File: src/rtl/cache_pkg.sv
// Shared cache fill definitions: geometry, fill state encoding and block address helpers.
// Also used by the D-cache fill engine.
package cache_pkg;

    localparam int unsigned ADDR_W      = 16;
    localparam int unsigned DATA_W      = 16;
    localparam int unsigned BLK_WORDS   = 8;
    localparam int unsigned BLOCK_BYTES = 16;
    localparam int unsigned OFFSET_W    = 4;
    localparam int unsigned WORD_IDX_W  = 3;
    localparam int unsigned CNT_W       = 4;
    localparam int unsigned BLK_ADDR_W  = ADDR_W - OFFSET_W;

    typedef enum logic {
        IDLE = 1'b0,
        FILL = 1'b1
    } fill_state_t;

    // Byte address of word word_idx within block blk; bits [3:0] never carry upward.
    function automatic logic [ADDR_W-1:0] word_addr(
        input logic [BLK_ADDR_W-1:0] blk,
        input logic [WORD_IDX_W-1:0] word_idx
    );
        return {blk, word_idx, 1'b0};
    endfunction

endpackage

File: src/rtl/fill_word_cnt.sv
// Word counter for block fills: sync reset/clear, count enable, terminal-count flag.
module fill_word_cnt
    import cache_pkg::*;
#(
    parameter int unsigned TERM = BLK_WORDS
) (
    input  logic             clk,
    input  logic             rst,
    input  logic             clr,
    input  logic             en,
    output logic [CNT_W-1:0] cnt,
    output logic             term_c
);

    always_ff @(posedge clk) begin
        if (rst || clr) begin
            cnt <= '0;
        end else if (en) begin
            cnt <= cnt + CNT_W'(1);
        end
    end

    assign term_c = (cnt == CNT_W'(TERM));

endmodule

File: src/rtl/icache_fill_fsm.sv
// I-cache miss fill engine: issues 8 pipelined word reads per block, streams returns
// into the data array, then writes the tag. Stalls fetch while the block is absent.
module icache_fill_fsm
    import cache_pkg::*;
(
    input  logic                  clk,
    input  logic                  rst,
    input  logic                  miss_detected,
    input  logic [ADDR_W-1:0]     miss_address,
    input  logic [DATA_W-1:0]     memory_data,
    input  logic                  memory_data_valid,
    output logic                  fsm_busy,
    output logic                  mem_enable,
    output logic [ADDR_W-1:0]     memory_address,
    output logic                  write_data_array,
    output logic [WORD_IDX_W-1:0] fill_offset,
    output logic [DATA_W-1:0]     fill_data,
    output logic                  write_tag_array
);

    fill_state_t           state;
    logic [BLK_ADDR_W-1:0] base_blk;
    logic [CNT_W-1:0]      issue_cnt;
    logic [CNT_W-1:0]      recv_cnt;
    logic                  issue_done;
    logic                  recv_last;
    logic                  in_fill;
    logic                  start_fill;
    logic                  unused_offset_bits;

    assign in_fill    = (state == FILL);
    assign start_fill = (state == IDLE) && miss_detected;

    // Only the block number is kept; the in-block offset of the miss is irrelevant.
    assign unused_offset_bits = ^miss_address[OFFSET_W-1:0];

    fill_word_cnt #(.TERM(BLK_WORDS)) u_issue_cnt (
        .clk    (clk),
        .rst    (rst),
        .clr    (start_fill),
        .en     (mem_enable),
        .cnt    (issue_cnt),
        .term_c (issue_done)
    );

    fill_word_cnt #(.TERM(BLK_WORDS - 1)) u_recv_cnt (
        .clk    (clk),
        .rst    (rst),
        .clr    (start_fill),
        .en     (write_data_array),
        .cnt    (recv_cnt),
        .term_c (recv_last)
    );

    // State and block base; misses seen during FILL are ignored.
    always_ff @(posedge clk) begin
        if (rst) begin
            state    <= IDLE;
            base_blk <= '0;
        end else begin
            case (state)
                IDLE: begin
                    if (miss_detected) begin
                        state    <= FILL;
                        base_blk <= miss_address[ADDR_W-1:OFFSET_W];
                    end
                end
                FILL: begin
                    if (write_tag_array) begin
                        state <= IDLE;
                    end
                end
                default: state <= IDLE;
            endcase
        end
    end

    // The miss cycle itself already stalls fetch.
    assign fsm_busy         = in_fill || miss_detected;
    assign mem_enable       = in_fill && !issue_done;
    assign memory_address   = in_fill ? word_addr(base_blk, issue_cnt[WORD_IDX_W-1:0]) : '0;
    assign write_data_array = in_fill && memory_data_valid;
    assign fill_offset      = write_data_array ? recv_cnt[WORD_IDX_W-1:0] : '0;
    assign fill_data        = write_data_array ? memory_data : '0;
    assign write_tag_array  = write_data_array && recv_last;

endmodule

File: config.mk
export PLATFORM = asap7
export DESIGN_NAME = icache_fill_fsm
export DESIGN_NICKNAME = d
export VERILOG_FILES = /design/src/rtl/cache_pkg.sv /design/src/rtl/fill_word_cnt.sv /design/src/rtl/icache_fill_fsm.sv
export SDC_FILE = /design/constraint.sdc
export NUM_CORES = 1
export LEC_CHECK = 0
export BUFFER_PORTS_ARGS = -buffer_cell BUFx4_ASAP7_75t_R
export CAP_MARGIN = 30
export CORE_ASPECT_RATIO = 0.5
export CORE_MARGIN = 1
export CORE_UTILIZATION = 40
export CORNER = TC
export DETAILED_ROUTE_END_ITERATION = 6
export HOLD_SLACK_MARGIN = 8.0
export PLACE_DENSITY = 0.78
export SLEW_MARGIN = 10
export SYNTH_ARGS = -nofsm -noshare
export SYNTH_HDL_FRONTEND = slang
export SYNTH_SLANG_ARGS = --single-unit
export TNS_END_PERCENT = 5
File: constraint.sdc
# times in ps, capacitances in fF
create_clock -name clk -period 615 [get_ports clk]
set_input_delay 61.5 -clock clk [delete_from_list [all_inputs] [get_ports clk]]
set_output_delay 61.5 -clock clk [all_outputs]
set_load 2 [all_outputs]
### Word-level counts from Yosys, hierarchy flattened

Cells that the tools add are included.

| storage, ports and cells | value |
|---|---|
| bits in registers | 21 |
| bits in latches | 0 |
| memory bits (writable) | 0 |
| ROM bits | 0 |
| input bits | 36 |
| logic and storage cells | 23 |
| memories kept | 0 |

| cells by class | value |
|---|---|
| $add $sub $neg | 2 |
| multipliers | 0 |
| div/mod/pow operators | 0 |
| $lt $le $gt $ge | 0 |
| equality and inequality tests | 2 |
| shift operators | 0 |
| muxes and demuxes | 6 |
| bitwise logic cells | 1 |
| reduce and logical (&&, ||, !) cells | 8 |

Operators by type and width:

| operator | number |
|---|---|
| two-way mux 16 bit | 2 |
| adder 4 x 1 -> 4 bit (second input constant) | 2 |
| == test 4 x 3 -> 1 bit (second input constant) | 1 |
| == test 4 bit (second input constant) | 1 |
| logical AND 1 bit | 4 |
| two-way mux 3 bit | 1 |
| logical OR 1 bit | 2 |
| two-way mux 1 bit | 2 |
| one-hot mux 1 bit (2 select lines) | 1 |
| AND reduction 2 bit | 1 |
| zero test 1 bit | 1 |
| inverter 1 bit | 1 |

### Logic depth before layout (Yosys ltp)

| logic depth | value |
|---|---|
| depth in word-level cells | 4 |
| gate-level depth with buffers | 5 |
| gate-level depth less buffers | 4 |

### Modules after synthesis

Synthesis repeated with hierarchy kept, for this count alone.

| unflattened totals | value |
|---|---|
| cells, all modules | 139 |
| area total of the unflattened synthesis | 17.132 um2 |

Modules (own cells, without submodules):

| module | times used | cells each | area an instance (um2) | sequential area each (um2) |
|---|---|---|---|---|
| icache_fill_fsm | 1 | 93 | 11.066 | 3.791 |
| fill_word_cnt (u_issue_cnt) | 1 | 23 | 3.266 | 1.166 |
| fill_word_cnt (u_recv_cnt) | 1 | 23 | 2.799 | 1.166 |

### Least setup slack after synthesis

OpenSTA, ideal clock, no wires.

| timing | value |
|---|---|
| path type | flip-flop to output port |
| start point | register state, in the netlist in_fill |
| end point | output port write_tag_array |
| arrival time | 185.2 ps |
| data required time | 553.5 ps |
| slack | 368.3 ps |
| stages on the path, launching flop included | 5 |
| path buffers | 0 |
| cell sequence | DFFHQNx1 > INVx2 > NAND2x2 > OR5x1 > INVx1 |

| between the ends | value |
|---|---|
| longest elaborated chain between the ends | 2 |

RTL lines:

| item | RTL line | RTL |
|---|---|---|
| start, declared | icache_fill_fsm.sv:21 | `fill_state_t state;` |
| start signal, assigned | icache_fill_fsm.sv:58 | `state <= IDLE;` |
| start signal, assigned | icache_fill_fsm.sv:64 | `state <= FILL;` |
| start signal, assigned | icache_fill_fsm.sv:70 | `state <= IDLE;` |
| logical AND 1 bit | icache_fill_fsm.sv:82 | `assign write_data_array = in_fill && memory_data_valid;` |
| logical AND 1 bit | icache_fill_fsm.sv:85 | `assign write_tag_array = write_data_array && recv_last;` |
| end, declared | icache_fill_fsm.sv:18 | `output logic write_tag_array` |

No other way between the ends.

### Final worst setup path

Ends and elaborated chain as after synthesis.

==> flow_metrics.env <==
export IMPL_synth_distinct_cells=23
export IMPL_vias_per_cell=5.77
export IMPL_nets=228
export IMPL_final_cells=223
export IMPL_holdBufCountCts=0
export IMPL_crit_buf_inv=4
export IMPL_cts_resized=0
export IMPL_synthFlopType="DFFHQNx1"
export IMPL_fin_worst_skew_ps=3.89
export IMPL_hold_violations=0
export IMPL_cp_max_fo=22
export IMPL_hold_path_class="primary input to flop"
export IMPL_clock_latency_ps=47
export IMPL_cpPeakStageDelay_ps=55
export IMPL_clk_pin_slew_ps=36
export IMPL_core_area_sq_um=38.0
export IMPL_cts_tree="built"
export IMPL_yosys_warnings=1
export IMPL_postCtsSetupBuffers=0
export IMPL_antenna_left=0
export IMPL_worst_setup_path_start_kind="flop"
export IMPL_syn_to_final_growth_pct=49.2
export IMPL_path_cells="BUFx3 > INVx2 > NAND2x2 > OR5x1 > INVx1 > BUFx4"
export IMPL_critical_path_required_ps=554
export IMPL_die_y_um=6.44
export IMPL_synth_fa_ha_area_frac=0
export IMPL_worstSetupPathType="flop to output pin"
export IMPL_power_frac_comb=0.247
export IMPL_finalSetupViolations=0
export IMPL_ir_drop_mv=1.28
export IMPL_wirelength_um=339
export IMPL_timing_slew_headroom=0.646
export IMPL_grt_pass1_vias=1226
export IMPL_grt_max_degree=26
export IMPL_cts_root_buf="BUFx2"
export IMPL_drc=0
export IMPL_dp_hpwl_um=267
export IMPL_start_util=0.414
export IMPL_ios=75
export IMPL_maxCapViolCount=0
export IMPL_placementRows=16
export IMPL_final_setup_worst_slack_ps=235
export IMPL_power_frac_clock=0.264
export IMPL_status="completed"
export IMPL_rsz0062_at_grt="false"
export IMPL_final_cell_mix="69 x BUFx4, 21 x AND3x1, 21 x DFFHQNx1, 18 x NOR2x1, 13 x NAND2x1"
export IMPL_post_route_period_util=0.618
export IMPL_yosys_area_share_simple=0.377
export IMPL_power_density_nw_per_um2=3890
export IMPL_cts_max_level=1
export IMPL_power_leakage_uw=0.0242
export IMPL_arrival_ps=318
export IMPL_endpoint_kind="output pin"
export IMPL_m4_length_um=41
export IMPL_cts_sinks=21
export IMPL_tightest_slew_ps=113
export IMPL_cts_buffer_depth=2
export IMPL_switching_share=0.261
export IMPL_via_count=1287
export IMPL_post_place_ws_ps=291
export IMPL_fmax_ghz=2.63
export IMPL_power_total_uw=91.4
export IMPL_dr_pass1_iters=2
export IMPL_holdWs_ps=47.9
export IMPL_yosys_register_bits=21
export IMPL_setup_tns_ps=0
export IMPL_synth_xor_area_frac=0.0213
export IMPL_cts_buffers=3
export IMPL_path_delay_family="buffers and inverters"
export IMPL_port_buffers=69
export IMPL_final_layout_size_suffix_gt1_frac=0.524
export IMPL_syn_inst=126
export IMPL_syn_area_sq_um=15.7
export IMPL_fp_dieArea_sq_um=70.0
export IMPL_m2Wirelength_um=144
export IMPL_syn_nets=162
export IMPL_p_int_uw=67.6
export IMPL_synth_area_per_cell_sq_um=0.125
export IMPL_synth_comb_area_leader="simple AND/OR/NAND/NOR gates"
export IMPL_maxSlewViolCount=0
export IMPL_mostFrequentLayoutCell="BUFx4"
export IMPL_die_w_um=10.9
export IMPL_seqPwrFrac=0.489
export IMPL_synth_seq_area_share=0.389
export IMPL_drtIter0Drc=44
export IMPL_wl_per_cell_um=1.52
export IMPL_place_inst=219
export IMPL_grt_pass1_wl_um=568
export IMPL_slowest_stage="OR5x1"
export IMPL_gr_total_overflow=0
export IMPL_wl_m3_um=132
export IMPL_finalCriticalPeriod_ps=380
export IMPL_diodes=0
export IMPL_async_flop_share=0
export IMPL_track_usage=0.0614
export IMPL_place_gp_congestion=0.481
export IMPL_p_sw_uw=23.8
export IMPL_synth_compound_area_frac=0.137
==> power groups by stage <==
stage          Clock [uW]  Sequential, uW  Combinational [uW]
2_1_floorplan           0            46.6                12.9
3_3_place_gp            0            46.5                22.6
3_5_place_dp            0            46.5                22.7
4_1_cts              24.6            44.7                22.8
5_1_grt              25.6            44.9                23.6
6_report             24.1            44.7                22.6
==> through the flow <==
step,utilization,instance area [sq um]
6_report,0.618,23.5
4_1_cts,0.618,23.5
3_3_place_gp,0.607,23.1
5_1_grt,0.618,23.5
3_5_place_dp,0.607,23.1
2_1_floorplan,-,15.7
==> kinds of logic (layout without fill, tap and decap cells) <==
| group | after synthesis | after routing |
|---|---|---|
| xor+xnor | 2 | 2 |
| buf+inv | 18 | 83 |
| simple gates | 65 | 65 |
| flops | 21 | 21 |
| other cells | 1 | 1 |
| compound gates | 19 | 19 |
==> flip-flops by register name, summed over array words and instances, names as in the netlist <==
register / cells
in_fill: 1
u_issue_cnt.cnt: 4
u_recv_cnt.cnt: 4
base_blk: 12
==> Yosys cell counts, types with 2 or more instances <==
| master | n | area, sq um |
|---|---|---|
| AND3x1 | 21 | 1.84 |
| OAI21x1 | 3 | 0.350 |
| INVx1 | 8 | 0.350 |
| NOR2x1 | 18 | 1.57 |
| BUFx2 | 7 | 0.510 |
| NAND2x2 | 2 | 0.292 |
| OR2x2 | 2 | 0.175 |
| DFFHQNx1 | 21 | 6.12 |
| NAND2x1 | 13 | 1.14 |
| OA21x2 | 4 | 0.408 |
| AND2x2 | 2 | 0.175 |
| OR3x1 | 2 | 0.175 |
| OA211x2 | 12 | 1.40 |
| BUFx4f | 2 | 0.233 |
==> final timing paths <==
kind	endpoint	slack, ps	from	depth (start not counted)
max reg2reg	u_recv_cnt.cnt[0]	333	in_fill	5
min	base_blk[10]	48	miss_address[14]	2
min reg2reg	u_recv_cnt.cnt[3]	69	u_recv_cnt.cnt[3]	2
max	write_tag_array	235	in_fill	6
==> routing by layer <==
layer  global-route usage  part of all wire  vias up
M3                 0.0996              0.39       84
M7                      0                 0        -
M5                 0.0243             0.062        0
M6                      0                 0        0
M1                      -                 -      548
M2                  0.148              0.42      623
M4                 0.0321              0.12       32
==> area by class of cell <==
type | count | area, sq um
clock buffers | 4 | 0.423
fillers | 218 | 14.5
inverters | 9 | 0.408
multi-input cells | 86 | 8.43
flip-flops and latches | 21 | 6.12
well taps | 32 | 0.933
tie cells | 1 | 0.0437
repair buffers | 70 | 7.13
==> worst reg2reg max path: cells and delay by family (launching register included) <==
kind	cells	stage delay, ps
compound gates	2	47
buf+inv	1	45
flops	1	54
simple gates	2	128
Note: power is estimated with default switching activity, not from simulation.
